==> config.mk <==
export PLATFORM = ihp-sg13g2
export DESIGN_NAME = shift_reg_chain_ctrl
export DESIGN_NICKNAME = d
export VERILOG_FILES = /design/src/rtl/shift_reg_chain_ctrl.sv
export SDC_FILE = /design/constraint.sdc
export NUM_CORES = 1
export LEC_CHECK = 0
export BUFFER_PORTS_ARGS = -buffer_cell sg13g2_buf_1
export CAP_MARGIN = 20
export CORE_ASPECT_RATIO = 0.75
export CORE_UTILIZATION = 30
export CTS_BUF_LIST = sg13g2_buf_4 sg13g2_buf_8
export DETAILED_ROUTE_END_ITERATION = 7
export PLACE_DENSITY = 0.49
export SLEW_MARGIN = 20
export SYNTH_ARGS = -nofsm -noshare
export SYNTH_HDL_FRONTEND = slang
export SYNTH_SLANG_ARGS = --single-unit
==> constraint.sdc <==
create_clock -name clk -period 1 [get_ports clk]
set_input_delay 0.05 -clock clk [delete_from_list [all_inputs] [get_ports clk]]
set_output_delay 0.05 -clock clk [all_outputs]
set_load 0.005 [all_outputs]
==> src/rtl/shift_reg_chain_ctrl.sv <==
// shift_reg_chain_ctrl
// Chain of NUM_REGS registers of WIDTH bits each, driven by a small command
// FSM. A command is hold, shift right, shift left or parallel load. Shift
// commands run a burst of 'count' steps, and busy/done report progress.
// The serial input comes either from serial_in or from the far end of the
// chain (circular rotate).
module shift_reg_chain_ctrl #(
    parameter int WIDTH    = 4,
    parameter int NUM_REGS = 2,
    parameter int CNT_W    = 4
) (
    input  logic                      clk,
    input  logic                      rst,
    input  logic                      start,
    input  logic [1:0]                mode,
    input  logic [CNT_W-1:0]          count,
    input  logic [NUM_REGS*WIDTH-1:0] load_data,
    input  logic                      serial_in,
    input  logic                      circ,
    output logic [NUM_REGS*WIDTH-1:0] sr_q,
    output logic [NUM_REGS-1:0]       so,
    output logic                      busy,
    output logic                      done
);

    localparam int T = NUM_REGS * WIDTH;

    localparam logic [1:0] MODE_HOLD  = 2'b00;
    localparam logic [1:0] MODE_RIGHT = 2'b01;
    localparam logic [1:0] MODE_LEFT  = 2'b10;
    localparam logic [1:0] MODE_LOAD  = 2'b11;

    typedef enum logic [1:0] {
        IDLE = 2'b00,
        RUN  = 2'b01,
        DONE = 2'b10
    } state_t;

    state_t           state_q, state_d;
    logic [1:0]       mode_q, mode_d;
    logic [CNT_W-1:0] steps_q, steps_d;
    logic [T-1:0]     load_q, load_d;
    logic [T-1:0]     sr_d;
    logic             busy_q, busy_d;
    logic             done_q, done_d;

    // The value shifted in at the chain end; serial_in and circ are live.
    logic             in_right;
    logic             in_left;

    assign in_right = circ ? sr_q[0]   : serial_in;
    assign in_left  = circ ? sr_q[T-1] : serial_in;

    // Next-state, step counter and datapath update for the command FSM.
    always_comb begin
        state_d = state_q;
        mode_d  = mode_q;
        steps_d = steps_q;
        load_d  = load_q;
        sr_d    = sr_q;
        case (state_q)
            IDLE: begin
                if (start) begin
                    mode_d = mode;
                    load_d = load_data;
                    if (mode == MODE_LOAD) begin
                        state_d = RUN;
                        steps_d = CNT_W'(1);
                    end else if ((mode != MODE_HOLD) && (count != '0)) begin
                        state_d = RUN;
                        steps_d = count;
                    end else begin
                        // Hold or a zero-length shift completes immediately.
                        state_d = DONE;
                    end
                end
            end
            RUN: begin
                case (mode_q)
                    MODE_RIGHT: sr_d = {in_right, sr_q[T-1:1]};
                    MODE_LEFT:  sr_d = {sr_q[T-2:0], in_left};
                    MODE_LOAD:  sr_d = load_q;
                    default:    sr_d = sr_q;
                endcase
                steps_d = steps_q - CNT_W'(1);
                if (steps_q == CNT_W'(1)) begin
                    state_d = DONE;
                end
            end
            DONE: begin
                state_d = IDLE;
            end
            default: begin
                state_d = IDLE;
            end
        endcase
        busy_d = (state_d == RUN);
        done_d = (state_d == DONE);
    end

    // Single state register for FSM, latched command and registered outputs.
    always_ff @(posedge clk) begin
        if (rst) begin
            state_q <= IDLE;
            mode_q  <= MODE_HOLD;
            steps_q <= '0;
            load_q  <= '0;
            sr_q    <= '0;
            busy_q  <= 1'b0;
            done_q  <= 1'b0;
        end else begin
            state_q <= state_d;
            mode_q  <= mode_d;
            steps_q <= steps_d;
            load_q  <= load_d;
            sr_q    <= sr_d;
            busy_q  <= busy_d;
            done_q  <= done_d;
        end
    end

    assign busy = busy_q;
    assign done = done_q;

    // Serial output of each register is its LSB; R0 sits in the MSBs.
    genvar gi;
    generate
        for (gi = 0; gi < NUM_REGS; gi++) begin : g_so
            assign so[gi] = sr_q[T - (gi + 1) * WIDTH];
        end
    endgenerate

endmodule

==> ihp-sg13g2_excerpts/config.mk <==
# From ihp-sg13g2/config.mk (excerpt)
# The design's config.mk overrides what is set with ?=.
export DONT_USE_CELLS += \
sg13g2_lgcp_1 \
sg13g2_sighold \
sg13g2_slgcp_1 \
sg13g2_dfrbp_2
export IO_PLACER_V ?= Metal2
export IO_PLACER_H ?= Metal3
export CORE_MARGIN ?= 17.5
export PLACE_DENSITY ?= 0.65
export MIN_ROUTING_LAYER    ?= Metal2
export MAX_ROUTING_LAYER    ?= Metal5
==> ihp-sg13g2_excerpts/tech.lef <==
# From ihp-sg13g2/lef/sg13g2_tech.lef (excerpt)
LAYER Metal1
  TYPE ROUTING ;
  DIRECTION HORIZONTAL ;
  PITCH 0.42 ;
  WIDTH 0.16 ;
END Metal1
LAYER Metal2
  TYPE ROUTING ;
  DIRECTION VERTICAL ;
  PITCH 0.48 ;
  WIDTH 0.20 ;
END Metal2
LAYER Metal3
  TYPE ROUTING ;
  DIRECTION HORIZONTAL ;
  PITCH 0.42 ;
  WIDTH 0.20 ;
END Metal3
LAYER Metal4
  TYPE ROUTING ;
  DIRECTION VERTICAL ;
  PITCH 0.48 ;
  WIDTH 0.20 ;
END Metal4
LAYER Metal5
  TYPE ROUTING ;
  DIRECTION HORIZONTAL ;
  PITCH 0.42 ;
  WIDTH 0.20 ;
END Metal5
# From ihp-sg13g2/lef/sg13g2_stdcell.lef (excerpt)
SITE CoreSite
  CLASS CORE ;
  SIZE 0.48 BY 3.78 ;
END CoreSite
==> ihp-sg13g2_excerpts/setRC.tcl <==
# From ihp-sg13g2/setRC.tcl (excerpt)
# kohm/um and pF/um, for estimates until the routed wires are extracted.
set_layer_rc -layer Metal2 -resistance 2.53519E-03 -capacitance 1.69121E-04
set_layer_rc -layer Metal3 -resistance 1.54329E-03 -capacitance 1.82832E-04
set_layer_rc -layer Metal4 -resistance 6.31424E-04 -capacitance 1.66454E-04
set_layer_rc -layer Metal5 -resistance 6.84051E-04 -capacitance 8.57431E-05
set_wire_rc -signal -resistance 2.07259E-03 -capacitance 1.73072E-04
set_wire_rc -clock -resistance 2.48603E-03 -capacitance 1.44812E-04
==> ihp-sg13g2_excerpts/cells.lib <==
/* Excerpt of the cell library that the flow read, with its values unchanged. It holds, for a
   selection of cell families, the type with the most total area after synthesis of the first run.
   Some cells of the worst setup path after synthesis of the first run are included. Some of that
   path's arcs have their delay table, with only the index points near the path's slews and loads.
   Where several tables fit an arc's edges, the slowest sets its delay; tables that set no delay on
   this path are left out. Further tables are examples, with their first few index points only.
   Other cells, attributes and tables are omitted. */
/* ihp-sg13g2/lib/sg13g2_stdcell_typ_1p20V_25C.lib */
library (sg13g2_stdcell_typ_1p20V_25C) {
  delay_model : table_lookup;
  capacitive_load_unit (1,pf);
  leakage_power_unit : "1pW";
  time_unit : "1ns";
  voltage_unit : "1V";
  input_threshold_pct_fall : 50;
  input_threshold_pct_rise : 50;
  nom_temperature : 25;
  nom_voltage : 1.2;
  output_threshold_pct_fall : 50;
  output_threshold_pct_rise : 50;
  slew_lower_threshold_pct_fall : 20;
  slew_lower_threshold_pct_rise : 20;
  slew_upper_threshold_pct_fall : 80;
  slew_upper_threshold_pct_rise : 80;
  operating_conditions (sg13g2_stdcell_typ_1p20V_25C) {
    process : 1;
    temperature : 25;
    voltage : 1.2;
  }
  power_lut_template (POWER_7x7ds1) {
    variable_1 : input_transition_time;
    variable_2 : total_output_net_capacitance;
  }
  lu_table_template (TIMING_DELAY_7x7ds1) {
    variable_1 : input_net_transition;
    variable_2 : total_output_net_capacitance;
  }
  power_lut_template (passive_POWER_7x1ds1) {
    variable_1 : input_transition_time;
  }
  cell (sg13g2_a221oi_1) {
    area : 14.5152;
    cell_leakage_power : 157.856;
    pin (Y) {
      direction : "output";
      function : "!((A1*A2)+(B1*B2)+C1)";
      timing () {
        related_pin : "A2";
        timing_sense : negative_unate;
        timing_type : combinational;
        when : "(A1 * B1 * !B2 * !C1)";
        cell_rise (TIMING_DELAY_7x7ds1) {
          index_1 ("0.0186, 0.0966");
          index_2 ("0.001, 0.0234, 0.039");
          values ( \
            "0.118621, 0.318279, 0.455509", \
            "0.148888, 0.349803, 0.48724" \
          );
        }
      }
    }
    pin (A1) {
      direction : "input";
      capacitance : 0.00296655;
      rise_capacitance : 0.00294125;
      fall_capacitance : 0.00299185;
    }
    pin (A2) {
      direction : "input";
      capacitance : 0.00300247;
      rise_capacitance : 0.00305076;
      fall_capacitance : 0.00295419;
    }
    pin (B1) {
      direction : "input";
      capacitance : 0.00292453;
      rise_capacitance : 0.00291621;
      fall_capacitance : 0.00293285;
    }
    pin (B2) {
      direction : "input";
      capacitance : 0.00302059;
      rise_capacitance : 0.00308525;
      fall_capacitance : 0.00295594;
    }
    pin (C1) {
      direction : "input";
      capacitance : 0.0028559;
      rise_capacitance : 0.00293337;
      fall_capacitance : 0.00277843;
    }
  }
  cell (sg13g2_buf_1) {
    area : 7.2576;
    cell_leakage_power : 110.317;
    pin (X) {
      direction : "output";
      function : "A";
      timing () {
        related_pin : "A";
        timing_sense : positive_unate;
        timing_type : combinational;
        cell_fall (TIMING_DELAY_7x7ds1) {
          index_1 ("0.0186, 0.0966");
          index_2 ("0.001, 0.0234, 0.039");
          values ( \
            "0.0526983, 0.107891, 0.142774", \
            "0.0854813, 0.142136, 0.177085" \
          );
        }
      }
    }
    pin (A) {
      direction : "input";
      capacitance : 0.00226339;
      rise_capacitance : 0.00229273;
      fall_capacitance : 0.00223405;
    }
  }
  cell (sg13g2_dfrbpq_1) {
    area : 48.9888;
    cell_leakage_power : 510.516;
    pin (Q) {
      direction : "output";
      function : "IQ";
      timing () {
        related_pin : "CLK";
        timing_sense : non_unate;
        timing_type : rising_edge;
        cell_rise (TIMING_DELAY_7x7ds1) {
          index_1 ("0.0186, 0.0966");
          index_2 ("0.001, 0.0234, 0.039");
          values ( \
            "0.156312, 0.221556, 0.264872", \
            "0.193883, 0.259702, 0.303134" \
          );
        }
      }
    }
    pin (CLK) {
      direction : "input";
      capacitance : 0.00276968;
      rise_capacitance : 0.00296935;
      fall_capacitance : 0.00253673;
      internal_power () {
        rise_power (passive_POWER_7x1ds1) {
          index_1 ("0.0186, 0.0966");
          values ( \
            "0.0110468, 0.0106605" \
          );
        }
      }
    }
    pin (D) {
      direction : "input";
      capacitance : 0.00141962;
      rise_capacitance : 0.00140953;
      fall_capacitance : 0.00142972;
    }
    pin (RESET_B) {
      direction : "input";
      capacitance : 0.00508666;
      rise_capacitance : 0.00509659;
      fall_capacitance : 0.00507838;
    }
    ff (IQ,IQN) {
      clear : "RESET_B'";
      clocked_on : "CLK";
      next_state : "D";
    }
  }
  cell (sg13g2_nand2_1) {
    area : 7.2576;
    cell_leakage_power : 81.2456;
    pin (Y) {
      direction : "output";
      function : "!(A*B)";
    }
    pin (A) {
      direction : "input";
      capacitance : 0.00288593;
      rise_capacitance : 0.00292764;
      fall_capacitance : 0.00284422;
    }
    pin (B) {
      direction : "input";
      capacitance : 0.00297812;
      rise_capacitance : 0.00309603;
      fall_capacitance : 0.0028602;
    }
  }
  cell (sg13g2_nor2b_2) {
    area : 12.7008;
    pin (Y) {
      direction : "output";
      function : "!(A+!B_N)";
      timing () {
        related_pin : "B_N";
        timing_sense : positive_unate;
        timing_type : combinational;
        cell_rise (TIMING_DELAY_7x7ds1) {
          index_1 ("0.0186, 0.0966");
          index_2 ("0.001, 0.0468, 0.078");
          values ( \
            "0.0785573, 0.213982, 0.30378", \
            "0.116584, 0.252127, 0.34221" \
          );
        }
      }
    }
    pin (A) {
      direction : "input";
      capacitance : 0.00567165;
      rise_capacitance : 0.00582798;
      fall_capacitance : 0.00551533;
    }
    pin (B_N) {
      direction : "input";
      capacitance : 0.00268047;
      rise_capacitance : 0.00272502;
      fall_capacitance : 0.00263592;
    }
  }
  cell (sg13g2_o21ai_1) {
    area : 9.072;
    cell_leakage_power : 126.64;
    pin (Y) {
      direction : "output";
      function : "!((A1+A2)*B1)";
      timing () {
        related_pin : "B1";
        timing_sense : negative_unate;
        timing_type : combinational;
        when : "(!A1 * A2)";
        cell_fall (TIMING_DELAY_7x7ds1) {
          index_1 ("0.0186, 0.0966, 0.174");
          index_2 ("0.001, 0.0234, 0.039");
          values ( \
            "0.0305325, 0.125421, 0.189685", \
            "0.0513187, 0.164905, 0.230136", \
            "0.0623565, 0.198658, 0.268314" \
          );
        }
      }
      internal_power () {
        related_pin : "B1";
        rise_power (POWER_7x7ds1) {
          index_1 ("0.0186, 0.0966");
          index_2 ("0.001, 0.0234");
          values ( \
            "0.00172614, 0.00224959", \
            "0.00156982, 0.00200902" \
          );
        }
      }
    }
    pin (A1) {
      direction : "input";
      capacitance : 0.00337155;
      rise_capacitance : 0.00346418;
      fall_capacitance : 0.00327892;
    }
    pin (A2) {
      direction : "input";
      capacitance : 0.0033406;
      rise_capacitance : 0.00352754;
      fall_capacitance : 0.00315366;
    }
    pin (B1) {
      direction : "input";
      capacitance : 0.00320963;
      rise_capacitance : 0.00329962;
      fall_capacitance : 0.00311964;
    }
  }
}
== Use of the excerpt's cells after synthesis of the first run ==
Instances and area
  dfrbpq_1: number 24, area 1175.7 um^2
  o21ai_1: number 25, area 226.8 um^2
  nand2_1: number 31, area 225.0 um^2
  a221oi_1: number 12, area 174.2 um^2
  buf_1: number 10, area 72.6 um^2
  nor2b_2: number 1, area 12.7 um^2
  types not in the excerpt (20): number 73, area 689.4 um^2
  total: number 176, area 2576.4 um^2

== Slew, load and delay along the worst setup path after synthesis of the first run ==
No wires, ideal clock.
Launch
  path type: register -> register
  clock arrival at the launching flip-flop: 0.0000 ns
Arcs
  dfrbpq_1: timing arc CLK -> Q, transitions rise -> rise, input slew 0.0000 ns, fanout 6, load 0.0189 pF, arc delay 0.1993 ns, output arrival 0.1993 ns
  nor2b_2: timing arc B_N -> Y, transitions rise -> rise, input slew 0.0857 ns, fanout 8, load 0.0238 pF, arc delay 0.1786 ns, output arrival 0.3779 ns
  o21ai_1: timing arc B1 -> Y, transitions rise -> fall, input slew 0.1203 ns, fanout 1, load 0.0022 pF, arc delay 0.0613 ns, output arrival 0.4393 ns
  buf_1: timing arc A -> X, transitions fall -> fall, input slew 0.0444 ns, fanout 8, load 0.0236 pF, arc delay 0.1197 ns, output arrival 0.5589 ns
  a221oi_1: timing arc A2 -> Y, transitions fall -> rise, input slew 0.0806 ns, fanout 1, load 0.0014 pF, arc delay 0.1464 ns, output arrival 0.7053 ns
End of the path
  arrival time: 0.7053 ns
  required time: 0.8610 ns
  path slack: 0.1557 ns

==> impl_metrics.env, run 1 <==
export IMPL_antenna_left=0
export IMPL_nets=260
export IMPL_final_cell_mix="buf_1, nand2_1, o21ai_1"
export IMPL_clock_latency_ns=0.19
export IMPL_setup_viol=0
export IMPL_gp_congestion=0.466
export IMPL_finalInstanceArea_um2=3090
export IMPL_n_antenna_cell=0
export IMPL_metal4_length_um=0
export IMPL_fp_dieH_um=115
export IMPL_ys_seq_elements=24
export IMPL_cp_end_kind="flip-flop"
export IMPL_finalHoldViolations=0
export IMPL_dp_hpwl_um=4180
export IMPL_cp_required_ns=1.05
export IMPL_wl_metal3_um=2660
export IMPL_cts_sinks=24
export IMPL_placed_area_um2=3020
export IMPL_grt_pass1_vias=1411
export IMPL_grt_usage_pct=4.39
export IMPL_grt_overflow=0
export IMPL_status="finished, final reports clean"
export IMPL_period_minus_slack_ns=0.956
export IMPL_wl_metal2_um=2380
export IMPL_fin_util_pct=38.4
export IMPL_rows=20
export IMPL_cts_tree="built"
export IMPL_cts_made_buffers=5
export IMPL_avgSynthCellArea_um2=14.6
export IMPL_p_leak_nw=315
export IMPL_fin_cells=239
export IMPL_grt_antenna_before_repair=0
export IMPL_min_path_type="in -> reg"
export IMPL_finClkSkew_ns=0.00123
export IMPL_peakVddDrop_uv=7080
export IMPL_drcViolationCount=0
export IMPL_grt_pass1_wl_um=8130
export IMPL_topRoutingLayerUsed="Metal3"
export IMPL_routed_wl_um=5040
export IMPL_maxCapViolCount=0
export IMPL_taps=0
export IMPL_maxSlewViolCount=0
export IMPL_via_count=1298
export IMPL_cp_max_fo=6
export IMPL_rsz0062_at_grt="no"
export IMPL_postCtsHoldBufs=0
export IMPL_critPathKind="reg -> reg"
export IMPL_r2r_start="steps_q[0]"
export IMPL_boundaryPins=31
export IMPL_critical_path_max_stage_delay_ns=0.22
export IMPL_fanout_violations=0
export IMPL_whs_ns=0.0179
export IMPL_cellPowerDensity_nw_per_um2=688
export IMPL_slew_headroom_pct=93.3
export IMPL_layout_commonest_cell="buf_1"
export IMPL_ys_seq_area_share_pct=45.6
export IMPL_critPathLaunchType="flip-flop"
export IMPL_worstPathArrival_ns=1.00
export IMPL_start_util_pct=32.0
export IMPL_post_route_cells_drive_above_1_share_pct=6.69
export IMPL_io_buffers=30
export IMPL_placedCellCount=234
export IMPL_fmax_ghz=1.05
export IMPL_worst_path_max_delay_cell="dfrbpq_1"
export IMPL_holdCritStartpoint="load_data[0]"
export IMPL_crit_chain="nor3_1 > xor2_1 > a22oi_1 > a221oi_1"
export IMPL_viasPerCell=5.43
export IMPL_synth_cell_types=26
export IMPL_period_share_pct=95.6
export IMPL_ys_warn_count=1
export IMPL_clock_path_buffers=2
export IMPL_cts_root_buffer="buf_4"
export IMPL_grt_max_degree=9
export IMPL_die_x_um=142
export IMPL_synthCells=176
export IMPL_startpoint="steps_q[0]"
export IMPL_wire_per_inst_um=21.1
export IMPL_ctsHtreeMaxLevel=2
export IMPL_setup_tns_ns=0
export IMPL_drt_iter0_markers=41
export IMPL_area_growth_pct=20.1
export IMPL_die_area_um2=16400
export IMPL_design_core_area_um2=8060
export IMPL_tightest_slew_ns=0.168
export IMPL_syn_cell_area_um2=2580
export IMPL_clkTransAtPathRegs_ns=0.05
export IMPL_drtPass1Iterations=4
[worst max-delay path: cells and delay by family, from the launching register on]
kind	cells	cell delay (ns)
AO/OA/AOI/OAI	2	0.24
flip-flops	1	0.22
AND/OR/NAND/NOR	1	0.18
XOR/XNOR	1	0.16
[cell families (layout without fill, tap and decap cells)]
kind of cell	after synthesis	count (layout)	synth area share (%)
AO/OA/AOI/OAI	58	58	23.8
XOR/XNOR	2	2	1.13
buffers and inverters	26	66	7.32
flip-flops	24	24	45.6
multiplexers	2	2	1.41
other	1	24	0.282
AND/OR/NAND/NOR	63	63	20.4
[per-stage QoR]
step,power (mW),setup WS (ns)
after floorplan,1.64,0.156
after global placement,1.75,0.0594
after detailed placement,1.75,0.0368
after CTS,2.15,0.0646
after global routing,2.24,0.00689
final,2.13,0.0440
[registers in the layout, summed over array words and instances (netlist names)]
register	flops
done	1
sr_q	8
busy	1
steps_q	4
load_q	8
mode_q	2
[synth_stat cells, drive strengths merged]
| cell type | number | area [um2] |
|---|---|---|
| o21ai | 25 | 227 |
| nor2 | 4 | 29.0 |
| mux2 | 2 | 36.3 |
| dfrbpq | 24 | 1180 |
| nand2 | 31 | 225 |
| a21oi | 16 | 151 |
| nand3b | 1 | 12.7 |
| nand4 | 2 | 21.8 |
| a221oi | 12 | 174 |
| nor4 | 1 | 10.9 |
| buf | 15 | 129 |
| and2 | 1 | 9.07 |
| nand2b | 7 | 63.5 |
| tiehi | 1 | 7.26 |
| a21o | 4 | 50.8 |
| a22oi | 1 | 10.8 |
| nand3 | 8 | 72.6 |
| xor2 | 2 | 29.0 |
| inv | 11 | 59.9 |
| nor3 | 4 | 36.3 |
| nor2b | 3 | 30.8 |
| or4 | 1 | 14.5 |
[per-layer routing]
| layer | vias to the layer above | GRT usage, % |
|---|---|---|
| Metal1 | 738 | - |
| Metal2 | 560 | 9.27 |
| Metal3 | 0 | 8.32 |
| Metal4 | 0 | 0 |
| Metal5 | - | 0 |
[layout make-up]
class	count	area, um2
Multi-Input combinational cell	125	1210
Inverter	11	59.9
Tie cell	24	174
Fill cell	547	4960
Timing Repair Buffer	50	403
Sequential cell	24	1180
Clock buffer	5	72.6
[repair_timing]
| item | CTS | global route |
|---|---|---|
| gates resized for setup | 0 | 1 |
| setup buffers | 0 | 0 |
| setup endpoints to repair | 0 | 2 |
[worst paths after layout]
| path | end | slack (ns) | cells after the start |
|---|---|---|---|
| max | steps_q[3] | 0.04 | 4 |
| min | load_q[0] | 0.02 | 3 |
| max reg2reg | steps_q[3] | 0.04 | 4 |
| min reg2reg | load_q[0] | 0.30 | 2 |
[report_power, final]
group | internal, mW | switching (mW)
registers | 1.38 | 0.0346
clock network | 0.185 | 0.210
logic | 0.135 | 0.179
(Power assumes the default switching activity.)
==> inputs of run 2 (changes only) <==
Clock period 1 ns to 0.9 ns, I/O delays scaled along.
==> run 2 against run 1 <==
  * Critical path type unchanged
  * Non-clock buffer count increased by 22
  * Largest power group unchanged
  * Wire length rose by 6.6%
  * Sequential power grew 11%
  * Utilization rose by 3.4 points
==> impl_metrics.env, run 2 (synthesis gave the netlist of run 1 again) <==
export IMPL_status="finished, final reports clean"
export IMPL_cts_sinks=24
export IMPL_rows=20
export IMPL_r2r_cells=5
export IMPL_boundaryPins=31
export IMPL_ctsHtreeMaxLevel=2
export IMPL_startpoint="done"
export IMPL_grt_pass1_vias=1538
export IMPL_critical_path_max_stage_delay_ns=0.20
export IMPL_fp_dieH_um=115
export IMPL_cp_end_kind="flip-flop"
export IMPL_critPathKind="reg -> reg"
export IMPL_clock_path_buffers=2
export IMPL_tightest_slew_ns=0.178
export IMPL_cts_tree="built"
export IMPL_use_metal2_pct=10.1
export IMPL_setup_viol=0
export IMPL_p_leak_nw=303
export IMPL_period_minus_slack_ns=0.858
export IMPL_drcViolationCount=0
export IMPL_rrSetupSlack_ns=0.04
export IMPL_grt_pass1_wl_um=8810
export IMPL_slew_headroom_pct=92.9
export IMPL_crit_chain="buf_1 > nor2b_2 > o21ai_1 > buf_4 > a221oi_1"
export IMPL_n_antenna_cell=0
export IMPL_die_area_um2=16400
export IMPL_maxSlewViolCount=0
export IMPL_finalHoldViolations=0
export IMPL_r2r_end="sr_q[6]"
export IMPL_postCtsHoldBufs=0
export IMPL_critPathTopFamily="compound AO/OA/AOI/OAI gates"
export IMPL_fin_util_pct=41.8
export IMPL_p_total_mw=2.44
export IMPL_design_core_area_um2=8060
export IMPL_cp_required_ns=0.94
export IMPL_viasPerCell=5.39
export IMPL_dp_hpwl_um=4430
export IMPL_gr_usage_metal4_pct=0
export IMPL_cts_made_buffers=5
export IMPL_maxCapViolCount=0
export IMPL_io_buffers=30
export IMPL_r2r_start="done"
export IMPL_final_cell_mix="buf_1, nand2_1, o21ai_1"
export IMPL_setup_ws_ns=0.0421
export IMPL_period_share_pct=95.3
export IMPL_drtPass1Iterations=4
export IMPL_fillers=524
export IMPL_top_regs="load_q x8, sr_q x8, steps_q x4"
export IMPL_grt_max_degree=9
export IMPL_cp_max_fo=8
export IMPL_hold_path_end="load_q[0]"
export IMPL_grt_overflow=0
export IMPL_holdCritStartpoint="load_data[0]"
export IMPL_fmax_ghz=1.17
export IMPL_wire_per_inst_um=20.6
export IMPL_cellPowerDensity_nw_per_um2=723
export IMPL_min_path_type="in -> reg"
export IMPL_place_ws_ns=-0.0131
export IMPL_nets=282
export IMPL_crit_buf_inv=2
export IMPL_grt_usage_pct=4.67
export IMPL_area_growth_pct=30.7
export IMPL_setup_tns_ns=0
export IMPL_gp_congestion=0.457
export IMPL_worstPathArrival_ns=0.90
export IMPL_peakVddDrop_uv=4540
export IMPL_clkTransAtPathRegs_ns=0.04
export IMPL_routed_wl_um=5380
export IMPL_grt_antenna_before_repair=0
export IMPL_grt_busiest_layer="Metal2"
export IMPL_worstHoldPathCells=3
export IMPL_die_x_um=142
export IMPL_cts_root_buffer="buf_4"
export IMPL_critPathLaunchType="flip-flop"
export IMPL_drt_iter0_markers=42
export IMPL_use_metal3_pct=8.65
export IMPL_via_count=1406
export IMPL_clock_latency_ns=0.19
export IMPL_whs_ns=0.0176
export IMPL_worst_path_max_delay_cell="dfrbpq_2"
export IMPL_finClkSkew_ns=0.00216
export IMPL_layout_commonest_cell="buf_1"
export IMPL_taps=0
export IMPL_antenna_left=0
export IMPL_fanout_violations=0
export IMPL_post_route_cells_drive_above_1_share_pct=12.6
export IMPL_start_util_pct=32.0
## run 2: metrics by stage
| step | instance area, um2 | std cells |
|---|---|---|
| final | 3370 | 261 |
| after CTS | 3290 | 258 |
| after floorplan | 2740 | 199 |
| after global placement | 3220 | 253 |
| after global routing | 3370 | 261 |
| after detailed placement | 3220 | 253 |
## run 2: worst max-delay path by stage
stage                 end  cells past startpoint
4_1_cts           sr_q[6]                      4
5_1_grt           sr_q[2]                      5
3_3_place_gp   steps_q[3]                      5
6_report          sr_q[6]                      5
3_5_place_dp   steps_q[3]                      5
2_1_floorplan     sr_q[0]                      4
## run 2: final cells by class
type                       count  area (um2)  area share (%)
tie                           24         174            5.17
inverter                      11        61.7            1.83
clock buffer                   5        72.6            2.16
sequential                    24        1180            35.1
timing repair buffer          72         640            19.0
multi-input combinational    125        1240            36.7
## run 2: layer usage
| layer | part of all wire, % | routed length (um) |
|---|---|---|
| Metal5 | 0.13 | 7 |
| Metal4 | 1.0 | 55 |
| Metal3 | 51 | 2740 |
| Metal2 | 48 | 2570 |
## run 2: where the power goes
| part | internal, mW | total, mW | switching, mW |
|---|---|---|---|
| Sequential | 1.54 | 1.57 | 0.0330 |
| Clock | 0.205 | 0.424 | 0.219 |
| Combinational | 0.208 | 0.437 | 0.229 |
| Total | 1.95 | 2.44 | 0.481 |
## run 2: worst min-delay path, stage by stage
cell and delay [ns]:
buf_1 0.05, nand2_1 0.03, a21oi_1 0.05
## run 2: timing repair
action	4_1_cts	5_1_grt
setup endpoints to repair	0	22
gates resized for setup	0	14
setup buffers	0	3
==> inputs of run 3 (changes only) <==
Settings changed: REMOVE_ABC_BUFFERS set to 1.
==> run 3 against run 2 <==
  * Clock-buffer cell count is the same
  * Sequential share of layout area rose by 1.1 points
  * Worst setup slack got worse by 0.019 ns
  * Cell count is 2.3% lower
  * Critical endpoint is now steps_q[3]
  * Critical path type unchanged
  * Clock power rose by 2%
  * Power fell by 1.1%
  * Wire length down 6.2%
==> impl_metrics.env, run 3 (synthesis gave the netlist of run 1 again) <==
export IMPL_grt_pass1_vias=1498
export IMPL_setup_tns_ns=0
export IMPL_cts_root_buffer="buf_4"
export IMPL_status="finished, final reports clean"
export IMPL_worstPathArrival_ns=0.93
export IMPL_routed_wl_um=5040
export IMPL_critPathKind="reg -> reg"
export IMPL_design_core_area_um2=8060
export IMPL_gp_congestion=0.463
export IMPL_finClkSkew_ns=0.00230
export IMPL_fin_util_pct=40.6
export IMPL_antenna_left=0
export IMPL_area_growth_pct=26.9
export IMPL_rows=20
export IMPL_cellPowerDensity_nw_per_um2=737
export IMPL_via_count=1373
export IMPL_r2r_end="steps_q[3]"
export IMPL_cp_max_fo=2
export IMPL_grt_pass1_wl_um=8080
export IMPL_maxCapViolCount=0
export IMPL_setup_viol=0
export IMPL_boundaryPins=31
export IMPL_period_minus_slack_ns=0.877
export IMPL_p_leak_nw=304
export IMPL_multi_input_area_um2=1220
export IMPL_slew_headroom_pct=92.6
export IMPL_nets=276
export IMPL_worstHoldPathCells=3
export IMPL_fp_dieH_um=115
export IMPL_placedCellCount=250
export IMPL_fillers=549
export IMPL_drt_iter0_markers=48
export IMPL_critPathLaunchType="flip-flop"
export IMPL_rrSetupSlack_ns=0.02
export IMPL_drtPass1Iterations=4
export IMPL_min_path_type="in -> reg"
export IMPL_taps=0
export IMPL_clock_path_buffers=2
export IMPL_tightest_slew_ns=0.187
export IMPL_grt_overflow=0
export IMPL_die_x_um=142
export IMPL_grt_max_degree=9
export IMPL_fin_cells=255
export IMPL_fanout_violations=0
export IMPL_layout_commonest_cell="buf_1"
export IMPL_wire_per_inst_um=19.8
export IMPL_start_util_pct=32.0
export IMPL_whs_ns=0.0159
export IMPL_finalHoldViolations=0
export IMPL_cts_sinks=24
export IMPL_postCtsSetupBuffers=0
export IMPL_clock_latency_ns=0.19
export IMPL_clkTransAtPathRegs_ns=0.04
export IMPL_dp_hpwl_um=4240
export IMPL_ff_latch_area_um2=1180
export IMPL_maxSlewViolCount=0
export IMPL_peakVddDrop_uv=7330
export IMPL_cp_end_kind="flip-flop"
export IMPL_ctsHtreeMaxLevel=2
export IMPL_grt_usage_pct=4.29
export IMPL_cts_made_buffers=5
export IMPL_cp_required_ns=0.96
export IMPL_fmax_ghz=1.14
export IMPL_period_share_pct=97.4
export IMPL_final_cell_mix="buf_1, nand2_1, o21ai_1"
export IMPL_viasPerCell=5.38
export IMPL_r2r_cells=4
export IMPL_die_area_um2=16400
export IMPL_cts_tree="built"
export IMPL_post_route_cells_drive_above_1_share_pct=9.80
export IMPL_grt_antenna_before_repair=0
export IMPL_io_buffers=30
export IMPL_rsz0062_at_grt="yes"
export IMPL_drcViolationCount=0
export IMPL_hold_path_end="load_q[5]"
export IMPL_r2r_start="steps_q[0]"
export IMPL_n_antenna_cell=0
export IMPL_holdCritStartpoint="load_data[5]"
export IMPL_top_regs="load_q x8, sr_q x8, steps_q x4"
[run 3: cell count changes in the layout (fill, tap and decap cells not counted)]
cell / change
buf_8: -2
nor3_2: -1
nor2b_2: -1
inv_2: -1
nor3_1: +1
buf_1: -2
buf_2: -2
nand2b_1: +1
nand2b_2: -1
inv_1: +1
nor2b_1: +1
[run 3: power breakdown]
part / total (mW) / internal (mW) / switching [mW]
registers: 1.57 / 1.54 / 0.0334
logic: 0.401 / 0.186 / 0.215
clock network: 0.434 / 0.205 / 0.229
total: 2.41 / 1.93 / 0.477
[run 3: critical path, cell delays in order (launching register included)]
cell and delay (ns):
dfrbpq_2 0.20, nor3_1 0.17, xor2_1 0.16, a22oi_1 0.09, a221oi_1 0.13
[run 3: timing repair]
item / in CTS / in global routing
setup endpoints to repair: 0 / 22
hold buffers: 0 / 0
gates resized for setup: 0 / 11
[run 3: worst max-delay path by stage]
stage                    start    endpoint  slack, ns  cells after the start
CTS                       done   load_q[4]      0.005                      5
detailed placement    count[0]  steps_q[3]      0.005                      5
floorplan                 busy     sr_q[0]      -0.09                      3
global placement          done   load_q[4]      0.006                      5
finish              steps_q[0]  steps_q[3]       0.02                      4
global route        steps_q[1]  steps_q[3]      -0.03                      4
[run 3: cell type report]
class                      count  share of cell area, %
multi-input combinational    125                   37.3
sequential                    24                   36.1
timing repair buffer          66                   17.1
tie                           24                   5.33
clock buffer                   5                   2.22
inverter                      11                   1.83
[run 3: metal layers]
layer,global-route usage (%),routed length (um),up-vias
Metal1,-,-,771
Metal2,8.83,2450,595
Metal3,8.32,2570,7
Metal4,0,19,0
Metal5,0,0,-
[run 3: metrics by stage]
stage	area (um2)	power, mW	setup WS, ns
final	3270	2.41	0.0231
after global routing	3270	2.53	-0.0314
after CTS	3220	2.40	0.00537
after detailed placement	3150	1.97	0.00494
after global placement	3150	1.98	0.00619
after floorplan	2610	1.79	-0.0938
